==> src/rtl/sig_stim_gen.sv <==
// Stimulus source for the start/stop/data window protocol: drives one framed window of
// PRBS or pattern bits per go request and computes the signature an analyzer must latch.
module sig_stim_gen #(
  parameter int LEN_W      = 16,
  parameter int ARM_CYCLES = 2
) (
  input  logic             clock,
  input  logic             reset_l,
  input  logic             go,
  input  logic [LEN_W-1:0] len,
  input  logic             mode,
  input  logic [15:0]      seed,
  output logic             busy,
  output logic             start,
  output logic             stop,
  output logic             data,
  output logic             done,
  output logic [15:0]      expected_sig
);

  localparam int ARM_W = (ARM_CYCLES > 1) ? $clog2(ARM_CYCLES) : 1;
  localparam logic [ARM_W-1:0] ARM_LAST = ARM_W'(ARM_CYCLES - 1);

  typedef enum logic [2:0] {
    S_IDLE  = 3'd0,
    S_ARM   = 3'd1,
    S_START = 3'd2,
    S_SHIFT = 3'd3,
    S_DONE  = 3'd4
  } state_t;

  state_t           state_q, state_d;
  logic [ARM_W-1:0] arm_cnt_q, arm_cnt_d;
  logic [LEN_W-1:0] bit_cnt_q, bit_cnt_d;
  logic             mode_q, mode_d;
  logic [15:0]      src_q, src_d;
  logic [15:0]      sig_q, sig_d;
  logic [15:0]      exp_q, exp_d;
  logic             busy_q, busy_d;
  logic             start_q, start_d;
  logic             stop_q, stop_d;
  logic             data_q, data_d;
  logic             done_q, done_d;
  logic             accept;
  logic             src_fb;

  assign accept = (state_q == S_IDLE) && go && (len != '0);

  // State register
  always_ff @(posedge clock or negedge reset_l) begin
    if (!reset_l) begin
      state_q <= S_IDLE;
    end else begin
      // NOTE: sequential state always uses non-blocking assignment so every flop samples pre-edge values.
      state_q <= state_d;
    end
  end

  // Next-state logic
  always_comb begin
    state_d = state_q;
    unique case (state_q)
      S_IDLE:  if (accept) state_d = S_ARM;
      S_ARM:   if (arm_cnt_q == ARM_LAST) state_d = S_START;
      S_START: state_d = S_SHIFT;
      S_SHIFT: if (bit_cnt_q == LEN_W'(1)) state_d = S_DONE;
      S_DONE:  state_d = S_IDLE;
      default: state_d = S_IDLE;
    endcase
  end

  // Pattern mode rotates the word; PRBS mode is x^16+x^14+x^13+x^11+1 Fibonacci feedback.
  assign src_fb = mode_q ? src_q[15] : (src_q[15] ^ src_q[13] ^ src_q[12] ^ src_q[10]);

  // Datapath next-state: counters, bit source and signature
  always_comb begin
    // NOTE: every always_comb output gets a default first so no path can infer a latch.
    arm_cnt_d = '0;
    bit_cnt_d = bit_cnt_q;
    mode_d    = mode_q;
    src_d     = src_q;
    sig_d     = sig_q;
    exp_d     = exp_q;
    if (state_q == S_ARM) arm_cnt_d = arm_cnt_q + ARM_W'(1);
    if (accept) begin
      bit_cnt_d = len;
      mode_d    = mode;
      src_d     = seed;
    end
    if (state_q == S_SHIFT) bit_cnt_d = bit_cnt_q - LEN_W'(1);
    if (state_d == S_SHIFT) src_d = {src_q[14:0], src_fb};
    if (state_q == S_START) sig_d = '0;
    if (state_q == S_SHIFT)
      sig_d = {sig_q[14:0], data_q ^ sig_q[6] ^ sig_q[8] ^ sig_q[11] ^ sig_q[15]};
    if (state_d == S_DONE) exp_d = sig_d;
  end

  // Output logic: decoded from the upcoming state so the registered pins line up with it
  always_comb begin
    busy_d  = (state_d != S_IDLE);
    start_d = (state_d == S_START);
    stop_d  = (state_d == S_SHIFT) && (bit_cnt_d == LEN_W'(1));
    data_d  = (state_d == S_SHIFT) && src_q[15];
    done_d  = (state_d == S_DONE);
  end

  always_ff @(posedge clock or negedge reset_l) begin
    if (!reset_l) begin
      arm_cnt_q <= '0;
      bit_cnt_q <= '0;
      mode_q    <= 1'b0;
      src_q     <= '0;
      sig_q     <= '0;
      exp_q     <= '0;
      busy_q    <= 1'b0;
      start_q   <= 1'b0;
      stop_q    <= 1'b0;
      data_q    <= 1'b0;
      done_q    <= 1'b0;
    end else begin
      arm_cnt_q <= arm_cnt_d;
      bit_cnt_q <= bit_cnt_d;
      mode_q    <= mode_d;
      src_q     <= src_d;
      sig_q     <= sig_d;
      exp_q     <= exp_d;
      busy_q    <= busy_d;
      start_q   <= start_d;
      stop_q    <= stop_d;
      data_q    <= data_d;
      done_q    <= done_d;
    end
  end

  assign busy         = busy_q;
  assign start        = start_q;
  assign stop         = stop_q;
  assign data         = data_q;
  assign done         = done_q;
  assign expected_sig = exp_q;

endmodule
==> config.mk <==
export PLATFORM = asap7
export DESIGN_NAME = sig_stim_gen
export DESIGN_NICKNAME = d
export VERILOG_FILES = /design/src/rtl/sig_stim_gen.sv
export SDC_FILE = /design/constraint.sdc
export NUM_CORES = 1
export LEC_CHECK = 0
export BUFFER_PORTS_ARGS = -buffer_cell BUFx2_ASAP7_75t_R
export CAP_MARGIN = 25
export CORE_ASPECT_RATIO = 1.4
export CORE_MARGIN = 1.5
export CORE_UTILIZATION = 58
export CORNER = BC
export DETAILED_ROUTE_END_ITERATION = 7
export PLACE_DENSITY = 0.87
export SLEW_MARGIN = 20
export SYNTH_ARGS = -nofsm -noshare
export SYNTH_HDL_FRONTEND = slang
export SYNTH_SLANG_ARGS = --single-unit
==> constraint.sdc <==
# times in ps, capacitances in fF
create_clock -name clock -period 330 [get_ports clock]
set_input_delay 0 -clock clock [delete_from_list [all_inputs] [get_ports clock]]
set_output_delay 0 -clock clock [all_outputs]
set_load 1 [all_outputs]
Word-level counts from Yosys, hierarchy flattened

Index checks and enable logic that the tools add are counted.

Reductions and logical operators: 8
Bitwise operators: 7
Mux-type cells: 12
Equality and inequality tests: 8
$add $sub $neg: 2

Operators by type and width:

| operator                | number |
|---|---|
| $mux W16                | 6 |
| $eq A16 B1 Y1 const B   | 2 |
| $reduce_bool A16 Y1     | 1 |
| $sub A16 B1 Y16 const B | 1 |
| $eq A3 B2 Y1 const B    | 4 |
| $pmux W3 S4             | 1 |
| $mux W3                 | 3 |
| $xor A1 B1 Y1           | 7 |
| $logic_and A1 B1 Y1     | 4 |
| $eq A3 B1 Y1 const B    | 1 |
| $eq A3 B3 Y1 const B    | 1 |
| $logic_not A3 Y1        | 1 |
| $reduce_bool A3 Y1      | 1 |
| $mux W1                 | 2 |
| $reduce_bool A2 Y1      | 1 |
| $add A1 B1 Y1 const B   | 1 |

Bits of input ports: 36
Logic and storage cells: 49
Bits in registers: 74

Depth between registers and ports, before layout

Gate-level depths: netlist of run 1.

Depth in word-level cells: 7
Mapped depth: 9

Least setup slack after synthesis of run 1

No wires, ideal clock.

Path kind: flip-flop to flip-flop
Start point: register state_q[0]
End point: register stop_q (netlist: stop)
Data arrival time: 234.5 ps
Setup time: 14.9 ps
Clock period less this slack: 249.4 ps
Required time: 315.1 ps
Slack: 80.6 ps
Cell stages (with the launch flop): 9
Path through: DFFASRHQNx1 INVx1 AND3x1 BUFx2 BUFx2 OA21x2 OA211x2 AND5x2 AND4x2

Word-level cells in the longest chain between the ends: 7
Elaborated cells between the ends (all ways): 15
Classes of those cells: 5 x eq/ne; 6 x mux; 4 x reduce/logical

Ends and longest elaborated chain:

| item                                          | RTL line | text |
|---|---|---|
| from (decl)                                   | 32       | `state_t state_q, state_d;` |
| from (signal assigned)                        | 55       | `state_q <= state_d;` |
| $logic_not A3 Y1                              | 47, 62   |  |
| $logic_and A1 B1 Y1 (2 in a row)              | 47       | `assign accept = (state_q == S_IDLE) && go && (len != '0);` |
| $mux W16 or $mux W3 (tied branches)           | 85, 63   |  |
| $mux W16 or $pmux W3 S4 (tied branches)       | 90, 62   |  |
| $eq A16 B1 Y1 or $eq A3 B2 Y1 (tied branches) | 102      | `stop_d = (state_d == S_SHIFT) && (bit_cnt_d == LEN_W'(1));` |
| $logic_and A1 B1 Y1 (*)                       | 102      |  |
| via stop_d                                    | 41       | `logic stop_q, stop_d;` |
| to (signal assigned)                          | 129      | `stop_q <= stop_d;` |
| to (decl)                                     | 41       |  |

The timed path passes the listed nets; every way through them passes the cells marked *.
A chain may end at the register's enable or synchronous reset.

Worst setup path after layout of run 1

Same ends and word-level chain as after synthesis.

==> flow_metrics.py, run 1 <==
metrics = {
    "clock_tree": {
        "clkTransAtPathRegs_ps": 19,
        "cts_root_buffer": "BUFx4",
        "htree_levels": 3,
        "cts.sinks": 73,
        "clockBufferDepth": 2,
        "cts_buffers": 9,
        "cts_tree": "built",
        "clock_latency_ps": 48,
        "cts_setup_buffers": 0,
    },
    "routing": {
        "num_vias": 4484,
        "first_pass_iters": 4,
        "drt_first_iter_violations": 162,
        "via_per_inst": 6.72,
        "ant_nets": 0,
        "drt_wl_total_um": 1260,
        "wl_per_cell_um": 1.89,
        "drc": 0,
    },
    "yosys": {
        "synth_top_cell_by_area": "DFFASRHQNx1",
        "yosysMostFrequentCell": "DFFASRHQNx1",
        "synth-xor-area-share_pct": 2.35,
        "ys_warn_count": 1,
        "yosysUniqueCellTypes": 32,
        "synth_common_cells": "73 x DFFASRHQNx1, 52 x INVx1, 27 x OR3x1",
        "ys.flop_type": "DFFASRHQNx1",
        "synthCells": 354,
        "synth_comb_area_leader": "simple AND/OR/NAND/NOR gates",
        "synth_top_area_share_pct": 50.7,
        "async_flop_share_pct": 100,
        "synthTopCellsByArea": "DFFASRHQNx1 51%, AO221x1 4.5%, OAI21x1 4.5%, OR3x1 4.3%, INVx1 4.2%",
        "synth_compound_area_share_pct": 19.6,
        "yosys.area_share.simple_pct": 20.0,
        "syn_avg_cell_area_um2": 0.154,
        "syn_area_um2": 54.6,
        "synth.ff_latch_count": 73,
        "yosys.area_share.adder_pct": 0,
        "yosysSeqAreaShare_pct": 50.7,
    },
    "critical_path": {
        "crit_path_end_kind": "flip-flop",
        "critical-path-top-delay-family": "simple AND/OR/NAND/NOR gates",
        "arrival_ps": 325,
        "cp_slowest_cell": "AND3x1",
        "path_buf_inv": 1,
        "worstPathMaxFanout": 20,
        "crit_chain": "INVx1, AND3x1, AND4x1, OR3x1, AND2x2, AND4x1, AND4x2",
        "crit_type": "flip-flop to flip-flop",
        "slowest_delay_ps": 66,
        "cpMostUsedCell": "AND4x1",
        "cp-start-kind": "flip-flop",
        "worstPathRequired_ps": 363,
    },
    "sta": {
        "slew_headroom_pct": 63.4,
        "period_needed_ps": 292,
        "clock_skew_ps": 3.40,
        "fin_tns_setup_ps": 0,
        "setup_violations": 0,
        "worstMarginPinSlew_ps": 117,
        "rsz0062_at_grt": "false",
        "slew_violations": 0,
        "fmax_ghz": 3.43,
        "hold_violations": 0,
        "timing.final.crit_share_pct": 88.4,
    },
    "hold_path": {
        "hold_class": "input port to flip-flop",
    },
    "power_and_ir_drop": {
        "power.density_nw_per_um2": 22400,
        "max-vdd-ir-drop_uv": 7180,
        "leakagePower_nw": 34.7,
    },
    "global_routing": {
        "grt_max_degree": 37,
        "grt_pass1_vias": 4238,
        "grt_pass1_wl_um": 2050,
        "grt_remaining_overflow": 0,
        "grt_usage_pct": 9.71,
    },
    "floorplanning": {
        "fp.coreArea_um2": 92.5,
        "pin_count": 57,
        "start_util_pct": 59.1,
        "num_rows": 42,
        "die_area_um2": 162,
        "dieHeight_um": 14.5,
        "fp.dieW_um": 11.2,
    },
    "finish": {
        "n_antenna_cell": 0,
        "syn_to_final_growth_pct": 32.6,
        "nNetsFinal": 614,
        "utilization_pct": 78.3,
        "layout-drive-gt1-share_pct": 38.4,
    },
    "outcome": {
        "status": "finished clean",
    },
    "place": {
        "routabilityCongestion": 0.528,
        "io_buffers": 56,
        "dp_hpwl_um": 800,
    },
    "flow_run": {
        "maxCapViolCount": 0,
    },
}
## per-stage QoR
stage                     total power [mW]  std cells  hold slack, ps  setup WS, ps  area (um2)
after floorplan                       1.21        426           -16.9          80.6        57.8
after global placement                1.28        552            15.0          57.2        63.0
after detailed placement              1.30        554            5.20          54.0        63.7
after CTS                             1.60        667            1.38          49.0        72.4
after global routing                  1.67        667           0.867          33.7        72.4
final                                 1.62        667            2.47          38.4        72.4
## cell type report
| class | count | area (um2) |
|---|---|---|
| Sequential cell | 73 | 27.7 |
| Fill cell | 387 | 20.1 |
| Timing Repair Buffer | 160 | 12.2 |
| Clock buffer | 12 | 1.30 |
| Clock inverter | 4 | 0.321 |
| Inverter | 52 | 2.27 |
| Multi-Input combinational cell | 209 | 22.9 |
| Tap cell | 84 | 2.45 |
| Tie cell | 73 | 3.19 |
## registers in the layout (all words and copies together) (netlist names)
signal,flops
expected_sig,16
data,1
arm_cnt_q,1
done,1
start,1
bit_cnt_q,16
busy,1
stop,1
state_q,2
mode_q,1
src_q,16
sig_q,16
## worst min-delay path: cells and delay by family
family	cells	cell delay, ps
compound gates	1	17
buf+inv	4	47
## final timing paths
kind / depth (start not counted) / start / slack, ps / to
max: 7 / state_q[0] / 38 / stop
min: 5 / seed[12] / 2 / src_q[12]
max reg2reg: 7 / state_q[0] / 38 / stop
min reg2reg: 1 / expected_sig[9] / 38 / expected_sig[9]
max in group asynchronous: 7 / reset_l / 271 / bit_cnt_q[15]
min in group asynchronous: 6 / reset_l / 6 / expected_sig[3]
## where the power goes
part | internal, mW | switching (mW) | total [mW]
logic | 0.428 | 0.409 | 0.837
clock network | 0.100 | 0.122 | 0.223
registers | 0.439 | 0.126 | 0.564
total | 0.967 | 0.657 | 1.62
## logic make-up (layout without fill, tap and decap cells)
logic type | count (synthesis) | in the layout
AOI/OAI and AO/OA | 85 | 85
xor gates and xnor gates | 8 | 8
buffers and inverters | 71 | 228
DFF | 73 | 73
other | 1 | 73
and+or+nand+nor | 116 | 116
## routing by layer
metal	up-vias	global-route usage, %	wire [um]	share of wire (%)
M7	-	0	0	0
M6	0	0.0786	1	0.079
M5	2	3.78	59	4.7
M4	59	3.18	145	11
M3	417	21.1	690	55
M2	2398	19.1	366	29
M1	1608	-	-	-
## what timing repair did
action	CTS	global route
hold buffers	97	0
endpoints found under the hold margin	108	0
resized for setup	0	0
## cell usage in the layout, fill, tap and decap left out, drive strengths merged
master	netlist	final
TIEHI	1	73
INV	52	56
NOR3	1	1
AND4	15	15
NAND3	1	1
OR2	8	8
NAND2	12	12
OA21	9	9
DFFASRHQN	73	73
AOI21	7	7
OR5	2	2
AND5	4	4
OR3	27	27
AND3	11	11
XNOR2	7	7
OAI22	13	13
BUF	19	172
OR4	3	3
AND2	14	14
AOI22	6	6
NOR2	18	18
OAI21	21	21
AO221	17	17
OA211	5	5
XOR2	1	1
AO222	1	1
AO21	6	6
Power figures use the tool's default switching activity.
==> run 2, diff against run 1 <==
--- a/config.mk
+++ b/config.mk
@@ -11,8 +11,11 @@
 export CORE_MARGIN = 1.5
 export CORE_UTILIZATION = 58
 export CORNER = BC
+export CTS_CLUSTER_DIAMETER = 20
 export DETAILED_ROUTE_END_ITERATION = 7
+export MAX_ROUTING_LAYER = M5
 export PLACE_DENSITY = 0.87
+export SKIP_LAST_GASP = 1
 export SLEW_MARGIN = 20
 export SYNTH_ARGS = -nofsm -noshare
 export SYNTH_HDL_FRONTEND = slang
==> run 2 against run 1 <==
  * Utilization rose by 0.28 points
  * Register-to-register slack better by 3 ps
  * Cell count stayed put
  * Die area unchanged
  * Non-clock buffer count did not move
  * Critical path depth unchanged
  * Sequential share of layout area down 0.14 points
  * Total power grew 1.7%
  * Sequential power hardly changed
  * Hold slack better by 0.58 ps
  * Via count is 1.6% lower
  * Count of clock-buffer cells in the layout is 1 higher
  * Critical endpoint unchanged
  * Largest cell class unchanged
  * Highest routed layer is now M5
==> flow_metrics.py, run 2 (synthesis gave the netlist of run 1 again) <==
metrics = {
    "outcome": {
        "status": "finished clean",
    },
    "critical_path": {
        "crit_type": "flip-flop to flip-flop",
        "crit_path_end_kind": "flip-flop",
        "reg2reg_setup_slack_ps": 42,
        "r2r_end": "stop",
        "arrival_ps": 322,
        "rr_worst_depth": 7,
        "r2r_start": "state_q[0]",
        "worstPathMaxFanout": 20,
        "cp-start-kind": "flip-flop",
        "worstPathRequired_ps": 363,
    },
    "routing": {
        "wl_per_cell_um": 1.88,
        "dr_wl_m3_um": 686,
        "drc": 0,
        "num_vias": 4414,
        "drt_first_iter_violations": 144,
        "ant_nets": 0,
        "via_per_inst": 6.62,
        "wl_m2_um": 370,
        "dr_wl_m4_um": 140,
        "first_pass_iters": 4,
        "drt_wl_total_um": 1250,
    },
    "hold_path": {
        "holdPathEnd": "bit_cnt_q[8]",
        "worstHoldStart": "len[8]",
        "hold_class": "input port to flip-flop",
        "whs_path_depth": 6,
    },
    "global_routing": {
        "grt_pass1_vias": 4194,
        "grt_usage_pct": 12.6,
        "grt_pass1_wl_um": 2030,
        "grt_remaining_overflow": 0,
        "grt_max_degree": 37,
    },
    "clock_tree": {
        "cts_tree": "built",
        "clockBufferDepth": 2,
        "cts_hold_buf": 97,
        "post_cts_resize_count": 0,
        "cts_buffers": 9,
        "cts.sinks": 73,
        "htree_levels": 3,
        "cts_setup_buffers": 0,
        "clkTransAtPathRegs_ps": 18,
        "cts_root_buffer": "BUFx4",
        "clock_latency_ps": 47,
    },
    "finish": {
        "multi_input_area_um2": 22.9,
        "syn_to_final_growth_pct": 33.0,
        "final_common_cell": "BUFx2",
        "nFillCells": 385,
        "ff_latch_area_um2": 27.7,
        "nNetsFinal": 614,
        "layout-drive-gt1-share_pct": 38.4,
        "final_area_um2": 72.6,
        "utilization_pct": 78.6,
        "n_antenna_cell": 0,
        "final_cell_mix": "154 x BUFx2, 73 x DFFASRHQNx1, 73 x TIEHIx1, 52 x INVx1, 27 x OR3x1",
    },
    "sta": {
        "worstMarginPinSlew_ps": 124,
        "fin_tns_setup_ps": 0,
        "finalWorstSetupSlack_ps": 41.7,
        "slew_violations": 0,
        "setup_violations": 0,
        "slew_headroom_pct": 61.3,
        "fmax_ghz": 3.47,
        "hold_violations": 0,
        "clock_skew_ps": 3.04,
        "period_needed_ps": 288,
        "rsz0062_at_grt": "false",
        "timing.final.crit_share_pct": 87.4,
    },
    "place": {
        "post_dp_cell_area_um2": 63.7,
        "io_buffers": 56,
        "routabilityCongestion": 0.564,
        "dp_hpwl_um": 799,
        "dp_slack_ps": 52.8,
    },
    "power_and_ir_drop": {
        "comb_power_share_pct": 50.8,
        "power.density_nw_per_um2": 22700,
        "seqPwrFrac_pct": 34.2,
        "sw_frac_of_total_pct": 39.7,
        "switching_power_mw": 0.656,
        "leakagePower_nw": 35.0,
        "max-vdd-ir-drop_uv": 7670,
        "p_int_mw": 0.995,
        "pwr-share-clk_pct": 15.0,
    },
    "floorplanning": {
        "fp.coreArea_um2": 92.5,
        "die_area_um2": 162,
        "num_rows": 42,
        "pin_count": 57,
        "fp.dieW_um": 11.2,
        "dieHeight_um": 14.5,
        "start_util_pct": 59.1,
    },
    "flow_run": {
        "maxCapViolCount": 0,
    },
}
-- run 2: routing by layer --
metal / global-route usage (%) / part of all wire [%]
M7: - / 0
M6: - / 0
M5: 3.91 / 4.5
M4: 2.28 / 11
M3: 21.3 / 55
M2: 19.5 / 30
-- run 2: power groups by stage --
| stage | Combinational (mW) | Sequential [mW] | Clock [mW] |
|---|---|---|---|
| 6_report | 0.839 | 0.565 | 0.248 |
| 5_1_grt | 0.866 | 0.572 | 0.260 |
| 4_1_cts | 0.817 | 0.560 | 0.250 |
| 3_5_place_dp | 0.731 | 0.567 | 0 |
| 3_3_place_gp | 0.719 | 0.564 | 0 |
| 2_1_floorplan | 0.662 | 0.550 | 0 |
-- run 2: worst max path at each step --
stage          slack [ps]  cells past startpoint   end  startpoint
6_report               42                      7  stop  state_q[0]
5_1_grt                38                      7  stop  state_q[0]
4_1_cts                51                      7  stop  state_q[0]
3_5_place_dp           53                      7  stop  state_q[0]
3_3_place_gp           57                      7  stop  state_q[0]
2_1_floorplan          81                      8  stop  state_q[0]
-- run 2: layout make-up --
type	instances	share of cell area [%]
timing repair buffer	160	16.8
multi-input combinational	209	31.6
clock buffer	13	2.25
clock inverter	3	0.341
inverter	52	3.13
tap	84	3.37
sequential	73	38.1
tie	73	4.40
-- run 2: through the flow --
stage	total power, mW	instances	hold slack, ps
after floorplan	1.21	426	-16.9
after global placement	1.28	552	15.0
after detailed placement	1.30	554	5.16
after CTS	1.63	667	1.49
after global routing	1.70	667	1.45
final	1.65	667	3.04
-- run 2: worst max-delay path, stage by stage (launching register included) --
cell         delay (ps)
DFFASRHQNx1          57
INVx1                23
AND3x1               66
AND4x1               41
OR3x1                15
AND2x2               16
AND4x1               23
AND4x2               26
==> run 3, diff against run 2 <==
--- a/config.mk
+++ b/config.mk
@@ -15,6 +15,7 @@
 export DETAILED_ROUTE_END_ITERATION = 7
 export MAX_ROUTING_LAYER = M5
 export PLACE_DENSITY = 0.87
+export RECOVER_POWER = 25
 export SKIP_LAST_GASP = 1
 export SLEW_MARGIN = 20
 export SYNTH_ARGS = -nofsm -noshare
==> run 3 against run 2 <==
  * Clock power barely moved
  * Sequential share of layout area rose by 0.26 points
  * Total power fell by 0.15%
  * Wire length barely moved
  * Combinational power barely moved
  * Count of clock-buffer cells in the layout did not move
  * Cell count did not move
  * Fmax did not move
==> flow_metrics.py, run 3 (synthesis gave the netlist of run 1 again) <==
metrics = {
    "critical_path": {
        "worstPathMaxFanout": 20,
        "slowest_delay_ps": 66,
        "arrival_ps": 322,
        "cp-start-kind": "flip-flop",
        "crit_path_end_kind": "flip-flop",
        "r2r_end": "stop",
        "crit_chain": "INVx1, AND3x1, AND4x1, OR3x1, AND2x2, AND4x1, AND4x2",
        "r2r_start": "state_q[0]",
        "cp_slowest_cell": "AND3x1",
        "worstPathRequired_ps": 363,
        "cpMostUsedCell": "AND4x1",
        "rr_worst_depth": 7,
        "crit_type": "flip-flop to flip-flop",
        "reg2reg_setup_slack_ps": 42,
    },
    "floorplanning": {
        "dieHeight_um": 14.5,
        "pin_count": 57,
        "fp.coreArea_um2": 92.5,
        "die_area_um2": 162,
        "fp.dieW_um": 11.2,
        "num_rows": 42,
        "start_util_pct": 59.1,
    },
    "power_and_ir_drop": {
        "power.density_nw_per_um2": 22900,
        "leakagePower_nw": 34.4,
        "max-vdd-ir-drop_uv": 7670,
    },
    "sta": {
        "hold_violations": 0,
        "rsz0062_at_grt": "false",
        "period_needed_ps": 288,
        "finalWorstSetupSlack_ps": 41.7,
        "timing.final.crit_share_pct": 87.4,
        "slew_headroom_pct": 61.3,
        "setup_violations": 0,
        "clock_skew_ps": 3.05,
        "fmax_ghz": 3.47,
        "fin_tns_setup_ps": 0,
        "holdWs_ps": 2.07,
        "slew_violations": 0,
        "worstMarginPinSlew_ps": 124,
    },
    "flow_run": {
        "maxCapViolCount": 0,
    },
    "clock_tree": {
        "clock_latency_ps": 47,
        "htree_levels": 3,
        "clkTransAtPathRegs_ps": 17,
        "cts_buffers": 9,
        "cts.sinks": 73,
        "clockBufferDepth": 2,
        "cts_root_buffer": "BUFx4",
        "cts_tree": "built",
    },
    "global_routing": {
        "grt_usage_pct": 12.6,
        "grt_max_degree": 37,
        "grt_pass1_vias": 4194,
        "grt_remaining_overflow": 0,
        "grt_pass1_wl_um": 2030,
    },
    "routing": {
        "drt_first_iter_violations": 145,
        "drc": 0,
        "first_pass_iters": 4,
        "ant_nets": 0,
        "via_per_inst": 6.62,
        "wl_per_cell_um": 1.88,
        "drt_wl_total_um": 1250,
        "num_vias": 4414,
    },
    "place": {
        "routabilityCongestion": 0.564,
        "io_buffers": 56,
        "dp_slack_ps": 52.8,
        "dp_hpwl_um": 799,
    },
    "outcome": {
        "status": "finished clean",
    },
    "finish": {
        "final_common_cell": "BUFx2",
        "syn_to_final_growth_pct": 32.1,
        "layout-drive-gt1-share_pct": 38.4,
        "nNetsFinal": 614,
        "n_antenna_cell": 0,
        "final_cell_mix": "156 x BUFx2, 73 x DFFASRHQNx1, 73 x TIEHIx1, 52 x INVx1, 27 x OR3x1",
        "nFillCells": 391,
    },
    "hold_path": {
        "hold_class": "input port to asynchronous set/reset pin",
    },
}
[run 3: cell types whose count changed in the layout (fill, tap and decap cells not counted)]
cell     before  now
BUFx16f       2    0
BUFx2       154  156
[run 3: worst max-delay path, delay by kind of cell, from the launching register on]
kind | cells | cell delay (ps)
AND/OR/NAND/NOR | 6 | 186
flip-flops | 1 | 57
buffers and inverters | 1 | 23
[run 3: layer usage]
| metal | global-route usage [%] | wire (um) |
|---|---|---|
| M2 | 19.5 | 370 |
| M3 | 21.3 | 686 |
| M4 | 2.28 | 139 |
| M5 | 3.91 | 56 |
| M6 | - | 0 |
| M7 | - | 0 |
[run 3: final cells by class]
class	instances	area [um2]	area share, %
clock buffers	13	1.63	2.26
clock inverters	3	0.248	0.344
inverters	52	2.27	3.15
multi-input cells	209	22.9	31.8
flip-flops and latches	73	27.7	38.4
well taps	84	2.45	3.40
tie cells	73	3.19	4.43
repair buffers	160	11.7	16.3
[run 3: timing repair]
| action | in CTS | in global routing |
|---|---|---|
| hold endpoints to repair | 108 | 0 |
| hold buffers | 97 | 0 |
| setup buffers | 0 | 0 |
| gates resized for setup | 0 | 0 |
[run 3: worst max path at each step]
stage                     from   end  slack [ps]  depth (start not counted)
CTS                 state_q[0]  stop          51                          7
global placement    state_q[0]  stop          57                          7
floorplan           state_q[0]  stop          81                          8
global route        state_q[0]  stop          38                          7
finish              state_q[0]  stop          42                          7
detailed placement  state_q[0]  stop          53                          7
[run 3: where the power goes]
part	internal, mW	total [mW]	switching [mW]	leakage, nW
Combinational	0.426	0.836	0.410	25.0
Sequential	0.439	0.565	0.126	7.84
Clock	0.128	0.248	0.120	1.52
[run 3: per-stage QoR]
stage	instance area [um2]	power, mW	util [%]	std cells
2_1_floorplan	57.8	1.21	-	426
3_3_place_gp	63.0	1.28	68.2	552
3_5_place_dp	63.7	1.30	68.9	554
4_1_cts	72.6	1.63	78.6	667
5_1_grt	72.1	1.70	78.0	667
6_report	72.1	1.65	78.0	667
